**src/rtl/mem_bus_pkg.sv**
```systemverilog
// Shared types and constants for the CPU-side memory bus controller.
package mem_bus_pkg;

  localparam int ADDR_W    = 32;
  localparam int DATA_W    = 32;
  localparam int BE_W      = 4;
  localparam int NUM_TGT   = 4;
  localparam int TGT_IDX_W = 2;

  // Target indices, also the bit positions in tgt_stb / tgt_ack
  localparam int TGT_FLASH  = 0;
  localparam int TGT_BRAM   = 1;
  localparam int TGT_SRAM   = 2;
  localparam int TGT_PERIPH = 3;

  // Region bases as seen by the external decoder
  localparam logic [ADDR_W-1:0] FLASH_BASE  = 32'h0000_0000;
  localparam logic [ADDR_W-1:0] BRAM_BASE   = 32'h0001_0000;
  localparam logic [ADDR_W-1:0] SRAM_BASE   = 32'h0002_0000;
  localparam logic [ADDR_W-1:0] PERIPH_BASE = 32'h0003_0000;

  typedef enum logic [1:0] {
    ST_IDLE,
    ST_DECODE,
    ST_ACCESS,
    ST_RESP
  } state_e;

  // Captured CPU request
  typedef struct packed {
    logic [ADDR_W-1:0] addr;
    logic              write;
    logic [DATA_W-1:0] wdata;
    logic [BE_W-1:0]   be;
  } bus_req_t;

  // True when exactly one select is set
  function automatic logic is_one_hot(input logic [NUM_TGT-1:0] sel);
    return (sel != '0) && ((sel & (sel - 1'b1)) == '0);
  endfunction

  // Index of the highest set select (only used once one-hotness is known)
  function automatic logic [TGT_IDX_W-1:0] sel_to_idx(input logic [NUM_TGT-1:0] sel);
    logic [TGT_IDX_W-1:0] idx;
    idx = '0;
    for (int i = 0; i < NUM_TGT; i++)
      if (sel[i]) idx = i[TGT_IDX_W-1:0];
    return idx;
  endfunction

endpackage

```
**src/rtl/mem_bus_timeout.sv**
```systemverilog
// Access watchdog: counts cycles while enabled, flags the last allowed cycle.
module mem_bus_timeout #(
  parameter int TIMEOUT_CYCLES = 256
) (
  input  logic clk,
  input  logic rst_n,
  input  logic clr,
  input  logic en,
  output logic expired
);

  localparam int               CNT_W = $clog2(TIMEOUT_CYCLES);
  localparam logic [CNT_W-1:0] LAST  = CNT_W'(TIMEOUT_CYCLES - 1);

  logic [CNT_W-1:0] cnt_q;

  // Cycle counter; the owner leaves its state before the count could wrap
  always_ff @(posedge clk or negedge rst_n) begin
    if (!rst_n)    cnt_q <= '0;
    else if (clr)  cnt_q <= '0;
    else if (en)   cnt_q <= cnt_q + CNT_W'(1);
  end

  // Fires in the cycle that holds count TIMEOUT_CYCLES-1
  assign expired = en && (cnt_q == LAST);

endmodule

```
**src/rtl/mem_bus_ctrl.sv**
```systemverilog
// Single-master bus controller: registers a CPU request, checks the external
// decode, strobes one target and returns its data, an error or a timeout.
module mem_bus_ctrl
  import mem_bus_pkg::*;
#(
  parameter int TIMEOUT_CYCLES = 256,
  parameter bit FLASH_WRITABLE = 1'b0
) (
  input  logic               clk,
  input  logic               rst_n,
  input  logic               req_valid,
  output logic               req_ready,
  input  logic [ADDR_W-1:0]  req_addr,
  input  logic               req_write,
  input  logic [DATA_W-1:0]  req_wdata,
  input  logic [BE_W-1:0]    req_be,
  output logic               resp_valid,
  output logic [DATA_W-1:0]  resp_rdata,
  output logic               resp_error,
  output logic [ADDR_W-1:0]  dec_addr,
  input  logic               dec_flash_sel,
  input  logic               dec_bram_sel,
  input  logic               dec_sram_sel,
  input  logic               dec_periph_sel,
  input  logic               dec_error,
  output logic [ADDR_W-1:0]  tgt_addr,
  output logic               tgt_write,
  output logic [DATA_W-1:0]  tgt_wdata,
  output logic [BE_W-1:0]    tgt_be,
  output logic [NUM_TGT-1:0] tgt_stb,
  input  logic [NUM_TGT-1:0] tgt_ack,
  input  logic [DATA_W-1:0]  tgt_rdata_flash,
  input  logic [DATA_W-1:0]  tgt_rdata_bram,
  input  logic [DATA_W-1:0]  tgt_rdata_sram,
  input  logic [DATA_W-1:0]  tgt_rdata_periph
);

  state_e                           state_q, state_d;
  bus_req_t                         req_q;
  logic [TGT_IDX_W-1:0]             idx_q;
  logic [NUM_TGT-1:0]               stb_q;
  logic [DATA_W-1:0]                rdata_q;
  logic                             error_q;
  logic [NUM_TGT-1:0]               dec_sel;
  logic [NUM_TGT-1:0][DATA_W-1:0]   rdata_all;
  logic                             dec_bad;
  logic                             acked;
  logic                             expired;
  logic                             tmo_en;
  logic                             tmo_clr;

  assign dec_sel   = {dec_periph_sel, dec_sram_sel, dec_bram_sel, dec_flash_sel};
  assign rdata_all = {tgt_rdata_periph, tgt_rdata_sram, tgt_rdata_bram, tgt_rdata_flash};

  // Any reason to answer with an error instead of touching a target
  assign dec_bad = dec_error
                || (req_q.addr[1:0] != 2'b00)
                || (req_q.be == '0)
                || !is_one_hot(dec_sel)
                || (dec_sel[TGT_FLASH] && req_q.write && !FLASH_WRITABLE);

  // Only the strobed target's ack counts; others are ignored
  assign acked = tgt_ack[idx_q];

  mem_bus_timeout #(
    .TIMEOUT_CYCLES (TIMEOUT_CYCLES)
  ) u_timeout (
    .clk     (clk),
    .rst_n   (rst_n),
    .clr     (tmo_clr),
    .en      (tmo_en),
    .expired (expired)
  );

  // State register
  always_ff @(posedge clk or negedge rst_n) begin
    if (!rst_n) state_q <= ST_IDLE;
    else        state_q <= state_d;
  end

  // Next state, handshake outputs and watchdog control
  always_comb begin
    state_d    = state_q;
    req_ready  = 1'b0;
    resp_valid = 1'b0;
    tmo_en     = 1'b0;
    tmo_clr    = 1'b1;
    case (state_q)
      ST_IDLE: begin
        req_ready = 1'b1;
        if (req_valid) state_d = ST_DECODE;
      end
      ST_DECODE: state_d = dec_bad ? ST_RESP : ST_ACCESS;
      ST_ACCESS: begin
        tmo_en  = 1'b1;
        tmo_clr = 1'b0;
        if (acked || expired) state_d = ST_RESP;
      end
      ST_RESP: begin
        resp_valid = 1'b1;
        state_d    = ST_IDLE;
      end
      default: state_d = ST_IDLE;
    endcase
  end

  // Request capture; these registers also feed the decoder and target bus
  always_ff @(posedge clk or negedge rst_n) begin
    if (!rst_n)                             req_q <= '0;
    else if (state_q == ST_IDLE && req_valid)
      req_q <= '{addr: req_addr, write: req_write, wdata: req_wdata, be: req_be};
  end

  // Target select and strobe, held for the whole access
  always_ff @(posedge clk or negedge rst_n) begin
    if (!rst_n) begin
      idx_q <= '0;
      stb_q <= '0;
    end else if (state_q == ST_DECODE && !dec_bad) begin
      idx_q <= sel_to_idx(dec_sel);
      stb_q <= dec_sel;
    end else if (state_q == ST_ACCESS && (acked || expired)) begin
      stb_q <= '0;
    end
  end

  // Response data/error; held until the next response is formed
  always_ff @(posedge clk or negedge rst_n) begin
    if (!rst_n) begin
      rdata_q <= '0;
      error_q <= 1'b0;
    end else if (state_q == ST_DECODE && dec_bad) begin
      rdata_q <= '0;
      error_q <= 1'b1;
    end else if (state_q == ST_ACCESS && acked) begin
      rdata_q <= req_q.write ? '0 : rdata_all[idx_q];
      error_q <= 1'b0;
    end else if (state_q == ST_ACCESS && expired) begin
      rdata_q <= '0;
      error_q <= 1'b1;
    end
  end

  assign dec_addr   = req_q.addr;
  assign tgt_addr   = req_q.addr;
  assign tgt_write  = req_q.write;
  assign tgt_wdata  = req_q.wdata;
  assign tgt_be     = req_q.be;
  assign tgt_stb    = stb_q;
  assign resp_rdata = rdata_q;
  assign resp_error = error_q;

endmodule
```
**config.mk**
```make
export PLATFORM = asap7
export DESIGN_NAME = mem_bus_ctrl
export DESIGN_NICKNAME = d
export VERILOG_FILES = /design/src/rtl/mem_bus_pkg.sv /design/src/rtl/mem_bus_timeout.sv /design/src/rtl/mem_bus_ctrl.sv
export SDC_FILE = /design/constraint.sdc
export NUM_CORES = 1
export LEC_CHECK = 0
export BUFFER_PORTS_ARGS = -buffer_cell BUFx2_ASAP7_75t_R
export CAP_MARGIN = 10
export CELL_PAD_IN_SITES_DETAIL_PLACEMENT = 1
export CELL_PAD_IN_SITES_GLOBAL_PLACEMENT = 2
export CORE_AREA = 1 1 19 19.2
export CORNER = WC
export DETAILED_ROUTE_END_ITERATION = 10
export DIE_AREA = 0 0 20 20.2
export PLACE_DENSITY = 0.95
export SLEW_MARGIN = 20
export SYNTH_ARGS = -nofsm -noshare
export SYNTH_HDL_FRONTEND = slang
export SYNTH_SLANG_ARGS = --single-unit
```
**constraint.sdc**
```tcl
# times in ps, capacitances in fF
create_clock -name clk -period 800 [get_ports clk]
set_input_delay 160 -clock clk [delete_from_list [all_inputs] [get_ports clk]]
set_output_delay 160 -clock clk [all_outputs]
set_load 2 [all_outputs]
```
==> flow_metrics.env, run 1 <==
export IMPL_status="finished clean"
export IMPL_final_util_pct=41.6
export IMPL_drtAntennaViolNets=0
export IMPL_setup_tns_ps=0
export IMPL_setup_viol=0
export IMPL_start_util_pct=31.6
export IMPL_crit_fanout=51
export IMPL_ys_top_cells_by_count="INVx1 (178), DFFASRHQNx1 (118), NOR2x1 (102)"
export IMPL_drv_slew=0
export IMPL_drc=0
export IMPL_clock_sinks=118
export IMPL_synth_async_reset_ratio_pct=100
export IMPL_routed_via_density=6.30
export IMPL_dr_wl_m3_um=1220
export IMPL_clk_pin_slew_ps=22
export IMPL_worst_setup_path_type="flop to flop"
export IMPL_skew_ps=7.53
export IMPL_min_period_ps=581
export IMPL_fillCellCount=2159
export IMPL_crit_chain="BUFx6f, BUFx24, BUFx24, BUFx2, NAND2x1, OA211x2, NOR2x1, AO32x1"
export IMPL_n_antenna_cell=0
export IMPL_grt_ovfl_total=0
export IMPL_min_period_over_period_pct=72.6
export IMPL_cts_buffer_depth=2
export IMPL_syn_area_per_cell_um2=0.125
export IMPL_multiInputGateArea_um2=40.9
export IMPL_die_w_um=20
export IMPL_drt_m2_wl_um=1090
export IMPL_grt_max_degree=102
export IMPL_core_area_um2=324
export IMPL_vias=8466
export IMPL_dp_hpwl_um=2320
export IMPL_rsz0062_at_grt="false"
export IMPL_cts_post_setup_buffers_inserted=0
export IMPL_fin_nets=1407
export IMPL_drtPass1Iterations=4
export IMPL_synth_top_area_share_pct=43.7
export IMPL_cp_arrival_ps=669
export IMPL_drt_iter0_drc=188
export IMPL_slew_headroom_pct=21.0
export IMPL_wl_um=2980
export IMPL_holdWs_ps=57.7
export IMPL_max_freq_mhz=1720
export IMPL_leakagePower_nw=1320
export IMPL_worst_path_buf_inv=4
export IMPL_synth_area_leader_cell="DFFASRHQNx1"
export IMPL_drive_above_1_share_pct=39.6
export IMPL_synthCells=816
export IMPL_yosys_register_bits=118
export IMPL_ys_seq_area_share_pct=43.7
export IMPL_crit_family="buffers and inverters"
export IMPL_slowest_stage="DFFASRHQNx1"
export IMPL_drv_cap=0
export IMPL_dieHeight_um=20.2
export IMPL_seqCellArea_um2=44.7
export IMPL_max_vdd_ir_drop_mv=1.48
export IMPL_grt_util_all_layers_pct=8.87
export IMPL_cp_end_kind="flop"
export IMPL_synth_distinct_cells=32
export IMPL_rows=67
export IMPL_critPathRequiredTime_ps=888
export IMPL_yosysWarnings=1
export IMPL_ctsResizeCount=0
export IMPL_dr_wl_m4_um=560
export IMPL_synthFlopType="DFFASRHQNx1"
export IMPL_ctsRootBufferMaster="BUFx4"
export IMPL_power_mw=0.794
export IMPL_postCtsHoldBufs=0
export IMPL_wl_per_cell_um=2.22
export IMPL_yosys_top_cells_area="DFFASRHQNx1 (44%), NOR2x1 (8.7%), INVx1 (7.6%)"
export IMPL_io_pins=349
export IMPL_die_area_um2=404
export IMPL_synth_most_common_cell="INVx1"
export IMPL_fin_area_um2=135
export IMPL_place_gp_congestion=0.573
export IMPL_worst_pin_slew_ps=253
export IMPL_holdCritPathClass="input port to asynchronous set/reset pin"
export IMPL_setup_worst_path_start_class="flop"
export IMPL_port_buffer_count=348
export IMPL_dpl_cell_area_um2=129
export IMPL_clk_latency_ps=123
export IMPL_numCtsBuffers=17
export IMPL_grt_pass1_wl_um=4530
export IMPL_area_delta_synth_final_pct=31.9
export IMPL_cts_tree="done"
export IMPL_grt_pass1_vias=8174
export IMPL_cellPowerDensity_nw_per_um2=5890
export IMPL_cpPeakStageDelay_ps=128
export IMPL_hold_viol_final=0
export IMPL_worst_path_most_repeated_cell="BUFx24"
export IMPL_htreeDepth=4
export IMPL_netlist_area_um2=102
metal layers:
| metal | global-route usage, % | up-vias | part of all wire, % |
|---|---|---|---|
| M2 | 19.5 | 4493 | 37 |
| M4 | 7.13 | 129 | 19 |
| M5 | 2.37 | 2 | 3.5 |
| M1 | - | 3196 | - |
| M3 | 15.1 | 646 | 41 |
| M7 | 0 | - | 0 |
| M6 | 0 | 0 | 0 |
cells in the final DEF (no fill, tap or decap), drive strengths merged, types with 4 or more instances in the layout:
cell type	synthesis	layout
AO31	5	5
BUF	114	382
NOR2	102	102
AND5	7	7
AND3	9	9
DFFASRHQN	118	118
AND2	6	6
INV	178	187
AO32	32	32
OR3	4	4
OAI21	4	4
TIEHI	1	118
NAND2	74	74
OA211	65	65
AO21	69	69
AOI21	4	4
flip-flops by register name (all words and copies together) (netlist names):
register         flops
dec_addr            32
resp_rdata          32
tgt_wdata           32
u_timeout.cnt_q      8
tgt_be               4
tgt_stb              4
idx_q                2
state_q              2
resp_error           1
tgt_write            1
kinds of logic after synthesis:
group	count (synthesis)	synth area share, %
xor gates and xnor gates	1	0.157
DFF	118	43.7
other	1	0.0427
AOI/OAI and AO/OA	189	20.8
buffers and inverters	292	16.3
and+or+nand+nor	215	18.9
through the flow:
| stage | cells | setup WS [ps] |
|---|---|---|
| 2_1_floorplan | 933 | 295 |
| 3_3_place_gp | 1310 | 245 |
| 3_5_place_dp | 1310 | 227 |
| 4_1_cts | 1341 | 222 |
| 5_1_grt | 1344 | 207 |
| 6_report | 1344 | 219 |
power breakdown:
part / leakage, nW / internal, mW / total, mW / switching [mW]
logic: 963 / 0.191 / 0.407 / 0.215
clock network: 101 / 0.0913 / 0.152 / 0.0602
registers: 258 / 0.197 / 0.236 / 0.0391
worst paths after layout:
check / from / endpoint / slack, ps / cells past startpoint
max in group asynchronous: rst_n / tgt_wdata[7] / 494 / 3
min in group clk: req_wdata[9] / tgt_wdata[9] / 65 / 2
hold / removal: rst_n / resp_rdata[6] / 58 / 1
hold reg to reg: tgt_stb[1] / tgt_stb[1] / 100 / 2
setup reg to reg: idx_q[0] / resp_rdata[27] / 219 / 8
setup / recovery: idx_q[0] / resp_rdata[27] / 219 / 8
final cells by class:
type                            instances  share of cell area, %
Multi-Input combinational cell        405                   30.3
Tie cell                              118                   3.82
Clock inverter                          9                  0.594
Sequential cell                       118                   33.1
Clock buffer                           22                   3.19
Timing Repair Buffer                  360                   20.3
Inverter                              178                   5.78
Tap cell                              134                   2.89
Power figures use the tool's default switching activity.
==> inputs of run 2 (changes only) <==
Settings changed: CORE_AREA 1 1 19 19.2 to 1 1 20.6 20.8, DIE_AREA 0 0 20 20.2 to 0 0 21.6 21.8, PLACE_DENSITY 0.95 to 0.87.
Clock period 800 ps to 496 ps, I/O delays scaled along.
==> run 2 against run 1 <==
  * Die area grew 17%
  * Cell count grew 6.4%
  * Worst setup slack lost 190 ps
  * Sequential share of layout area shrank 1.2 points
  * Design area grew 3.8%
  * Clock-buffer cell count grew 2
  * Sequential power grew 60%
  * Global-route usage shrank 0.92 points
  * Power grew 63%
  * Register-to-register slack lost 190 ps
  * Combinational power grew 63%
  * Critical path depth shrank 4
  * Critical path type unchanged
  * Largest power group unchanged
==> flow_metrics.env, run 2 (synthesized netlist as in run 1, its figures left out) <==
export IMPL_vias=8894
export IMPL_drt_iter0_drc=231
export IMPL_rsz0062_at_grt="false"
export IMPL_dieHeight_um=21.8
export IMPL_holdCritPathClass="input port to asynchronous set/reset pin"
export IMPL_ctsResizeCount=0
export IMPL_setup_worst_path_start_class="flop"
export IMPL_min_period_ps=472
export IMPL_grt_pass1_wl_um=4680
export IMPL_start_util_pct=26.6
export IMPL_skew_ps=7.29
export IMPL_ctsRootBufferMaster="BUFx4"
export IMPL_drive_above_1_share_pct=43.0
export IMPL_grt_ovfl_total=0
export IMPL_critPathRequiredTime_ps=606
export IMPL_port_buffer_count=348
export IMPL_crit_chain="OR5x1, OR5x1, OA31x2, AO32x1"
export IMPL_numCtsBuffers=17
export IMPL_worst_setup_path_type="flop to flop"
export IMPL_status="finished clean"
export IMPL_min_period_over_period_pct=95.1
export IMPL_fillCellCount=2456
export IMPL_clock_sinks=118
export IMPL_leakagePower_nw=1370
export IMPL_cp_end_kind="flop"
export IMPL_max_freq_mhz=2120
export IMPL_cellPowerDensity_nw_per_um2=9220
export IMPL_slowest_stage="DFFASRHQNx1"
export IMPL_rows=73
export IMPL_io_pins=349
export IMPL_max_vdd_ir_drop_mv=2.49
export IMPL_grt_pass1_vias=8249
export IMPL_htreeDepth=4
export IMPL_die_w_um=21.6
export IMPL_cts_buffer_depth=2
export IMPL_worst_pin_slew_ps=200
export IMPL_routed_via_density=6.22
export IMPL_dp_hpwl_um=2390
export IMPL_hold_viol_final=0
export IMPL_dpl_cell_area_um2=130
export IMPL_wl_per_cell_um=2.23
export IMPL_place_inst=1330
export IMPL_place_gp_congestion=0.568
export IMPL_setup_viol=0
export IMPL_cp_arrival_ps=582
export IMPL_grt_util_all_layers_pct=7.95
export IMPL_mostFrequentLayoutCells="BUFx2 (424), INVx1 (178), DFFASRHQNx1 (118), TIEHIx1 (118), NOR2x1 (102)"
export IMPL_layout_cells_non_filler=1430
export IMPL_layout_commonest_cell="BUFx2"
export IMPL_drc=0
export IMPL_worst_path_most_repeated_cell="OR5x1"
export IMPL_crit_fanout=36
export IMPL_area_delta_synth_final_pct=37.0
export IMPL_cts_post_setup_buffers_inserted=0
export IMPL_slew_headroom_pct=37.5
export IMPL_cpPeakStageDelay_ps=113
export IMPL_postCtsHoldBufs=53
export IMPL_drv_slew=0
export IMPL_crit_family="compound AO/OA/AOI/OAI gates"
export IMPL_cts_tree="done"
export IMPL_setup_tns_ps=0
export IMPL_wl_um=3190
export IMPL_drtAntennaViolNets=0
export IMPL_drv_cap=0
export IMPL_fin_area_um2=140
export IMPL_drtPass1Iterations=3
export IMPL_fin_nets=1480
export IMPL_grt_max_degree=64
export IMPL_die_area_um2=471
export IMPL_clk_pin_slew_ps=22
export IMPL_worst_path_buf_inv=0
export IMPL_core_area_um2=385
export IMPL_clk_latency_ps=123
export IMPL_n_antenna_cell=0
==> run 2: layout make-up <==
cell class                      instances  area, um2  area share, %
Sequential cell                       118       44.7           31.9
Multi-Input combinational cell        405       40.9           29.1
Timing Repair Buffer                  433       32.1           22.9
Inverter                              178       7.79           5.55
Tie cell                              118       5.16           3.68
Clock buffer                           24       4.51           3.21
Tap cell                              146       4.26           3.04
Clock inverter                          8      0.729          0.520
==> run 2: worst reg2reg max path, delay by kind of cell (launching register included) <==
| kind | cells | stage delay (ps) |
|---|---|---|
| compound gates | 2 | 189 |
| flops | 1 | 113 |
| simple gates | 2 | 157 |
==> run 2: worst paths after layout <==
| kind | to | from | slack [ps] | depth (start not counted) |
|---|---|---|---|---|
| max in group asynchronous | tgt_wdata[28] | rst_n | 312 | 3 |
| min reg2reg | tgt_stb[1] | tgt_stb[1] | 100 | 2 |
| min | resp_rdata[7] | rst_n | 10 | 2 |
| max | resp_rdata[19] | u_timeout.cnt_q[1] | 24 | 4 |
| max reg2reg | resp_rdata[19] | u_timeout.cnt_q[1] | 24 | 4 |
| min in group clk | tgt_be[3] | req_be[3] | 10 | 2 |
==> run 2: metrics by stage <==
step | utilization (%) | setup slack, ps | hold WS (ps) | power, mW
after floorplan | - | 35.1 | 71.0 | 0.893
after global placement | 33.7 | 40.2 | 100 | 1.03
after detailed placement | 33.7 | 33.0 | 101 | 1.04
after CTS | 36.1 | 28.6 | 0.112 | 1.30
after global routing | 36.4 | 18.0 | 2.89 | 1.35
final | 36.4 | 24.4 | 9.63 | 1.29
==> run 2: report_power, final <==
part	switching (mW)	total [mW]	internal (mW)
clock	0.0992	0.252	0.152
sequential	0.0600	0.377	0.317
combinational	0.352	0.664	0.311
total	0.511	1.29	0.780
==> run 2: metal layers <==
layer | vias up | GRT usage (%) | wire length, um
M1 | 3343 | - | -
M2 | 4750 | 18.9 | 1250
M3 | 688 | 13.1 | 1260
M4 | 113 | 5.32 | 557
M5 | 0 | 2.41 | 114
M6 | 0 | 0 | 0
M7 | - | 0 | 0
==> inputs of run 3 (changes only) <==
Settings changed: CORE_AREA 1 1 20.6 20.8 to 1 1 19.9 20.1, DIE_AREA 0 0 21.6 21.8 to 0 0 20.9 21.1, PLACE_DENSITY 0.87 to 0.89.
Clock period 496 ps to 510 ps, I/O delays scaled along.
==> run 3 against run 2 <==
  * Flip-flop and latch count did not move
  * Clock skew is 0.67 ps higher
  * Sequential power is 2% lower
  * Combinational power fell by 3.3%
  * Clock power is 4% lower
  * Wire length is 1.7% lower
  * Power is 3.1% lower
  * Critical endpoint is now resp_rdata[24]
  * Highest routed layer unchanged
==> flow_metrics.env, run 3 (synthesized netlist as in run 1, its figures left out) <==
export IMPL_start_util_pct=28.7
export IMPL_grt_pass1_wl_um=4570
export IMPL_numCtsBuffers=17
export IMPL_setup_worst_path_start_class="flop"
export IMPL_worst_path_stages=5
export IMPL_hold_viol_final=0
export IMPL_p_clk_share_pct=19.3
export IMPL_crit_chain="INVx1, AND2x2, AND4x1, BUFx3, AO32x1"
export IMPL_cts_post_setup_buffers_inserted=0
export IMPL_critPathRequiredTime_ps=598
export IMPL_worst_setup_path_type="flop to flop"
export IMPL_drive_above_1_share_pct=41.5
export IMPL_layout_commonest_cell="BUFx2"
export IMPL_cts_tree="done"
export IMPL_cp_arrival_ps=551
export IMPL_die_w_um=20.9
export IMPL_worst_pin_slew_ps=182
export IMPL_wl_um=3130
export IMPL_grt_ovfl_total=0
export IMPL_clk_pin_slew_ps=22
export IMPL_n_antenna_cell=0
export IMPL_drtPass1Iterations=3
export IMPL_skew_ps=7.97
export IMPL_grt_util_all_layers_pct=8.25
export IMPL_place_gp_congestion=0.584
export IMPL_final_util_pct=38.6
export IMPL_max_freq_mhz=2160
export IMPL_dp_hpwl_um=2440
export IMPL_clk_latency_ps=123
export IMPL_area_delta_synth_final_pct=34.4
export IMPL_cts_buffer_depth=2
export IMPL_port_buffer_count=348
export IMPL_dr_wl_m3_um=1320
export IMPL_fin_nets=1448
export IMPL_max_vdd_ir_drop_mv=2.19
export IMPL_core_area_um2=356
export IMPL_holdCritPathClass="input port to flop"
export IMPL_ctsResizeCount=0
export IMPL_drv_slew=0
export IMPL_post_route_worst_setup_slack_ps=46.5
export IMPL_rows=70
export IMPL_routed_via_density=6.32
export IMPL_fin_area_um2=138
export IMPL_power_frac_comb_pct=51.3
export IMPL_layout_cells_non_filler=1389
export IMPL_power_mw=1.25
export IMPL_drtAntennaViolNets=0
export IMPL_wl_per_cell_um=2.26
export IMPL_p_int_mw=0.762
export IMPL_place_inst=1331
export IMPL_leakagePower_nw=1340
export IMPL_dpl_cell_area_um2=130
export IMPL_seqPwrFrac_pct=29.5
export IMPL_dp_slack_ps=49.3
export IMPL_p_sw_share_pct=39.1
export IMPL_min_period_ps=464
export IMPL_holdWs_ps=7.94
export IMPL_cellPowerDensity_nw_per_um2=9110
export IMPL_r2r_cells=5
export IMPL_drt_iter0_drc=196
export IMPL_slowest_stage="DFFASRHQNx1"
export IMPL_cpPeakStageDelay_ps=125
export IMPL_htreeDepth=4
export IMPL_dieHeight_um=21.1
export IMPL_crit_fanout=32
export IMPL_drv_cap=0
export IMPL_mostFrequentLayoutCells="BUFx2 (385), INVx1 (177), DFFASRHQNx1 (118), TIEHIx1 (118), NOR2x1 (102)"
export IMPL_p_switching_mw=0.490
export IMPL_grt_max_degree=59
export IMPL_worst_path_buf_inv=2
export IMPL_crit_family="flip-flops"
export IMPL_vias=8777
export IMPL_min_period_over_period_pct=90.9
export IMPL_die_area_um2=441
export IMPL_io_pins=349
export IMPL_ctsRootBufferMaster="BUFx4"
export IMPL_grt_pass1_vias=8231
export IMPL_drt_m2_wl_um=1190
export IMPL_cp_end_kind="flop"
export IMPL_rsz0062_at_grt="false"
export IMPL_drc=0
export IMPL_slew_headroom_pct=43.2
export IMPL_clock_sinks=118
export IMPL_hold_depth=2
export IMPL_dr_wl_m4_um=537
export IMPL_setup_tns_ps=0
export IMPL_status="finished clean"
export IMPL_setup_viol=0
run 3: final cells by class:
type	instances	area, um2
Clock inverter	5	0.437
Fill cell	2336	219
Timing Repair Buffer	401	29.8
Tap cell	140	4.08
Sequential cell	118	44.7
Clock buffer	24	4.68
Tie cell	118	5.16
Inverter	178	7.80
Multi-Input combinational cell	405	40.9
run 3: layer usage:
layer  vias to the layer above  track usage [%]  share of wire [%]
M1                        3276                -                  -
M2                        4717             18.7                 38
M3                         668             14.5                 42
M4                         116             5.70                 17
M5                           0             2.12                2.7
M6                           0                0                  0
M7                           -                0                  0
run 3: power by group through the flow:
stage / Clock (mW) / Sequential, mW / Combinational (mW)
after detailed placement: 0 / 0.372 / 0.643
after floorplan: 0 / 0.360 / 0.508
final: 0.242 / 0.369 / 0.642
after global routing: 0.254 / 0.375 / 0.679
after global placement: 0 / 0.371 / 0.638
after CTS: 0.246 / 0.370 / 0.645
run 3: path summary, 6_finish.rpt:
kind / slack [ps] / startpoint / to
worst max-delay path: 46 / state_q[1] / resp_rdata[24]
worst min-delay path: 8 / req_wdata[15] / tgt_wdata[15]
worst max register to register: 46 / state_q[1] / resp_rdata[24]
worst min register to register: 100 / tgt_stb[2] / tgt_stb[2]
max in group asynchronous: 321 / rst_n / tgt_wdata[25]
min in group asynchronous: 20 / rst_n / resp_rdata[4]
run 3: what timing repair did:
action,4_1_cts,5_1_grt
hold endpoints to repair,11,28
hold buffers,1,28
endpoints found under the setup margin,0,0
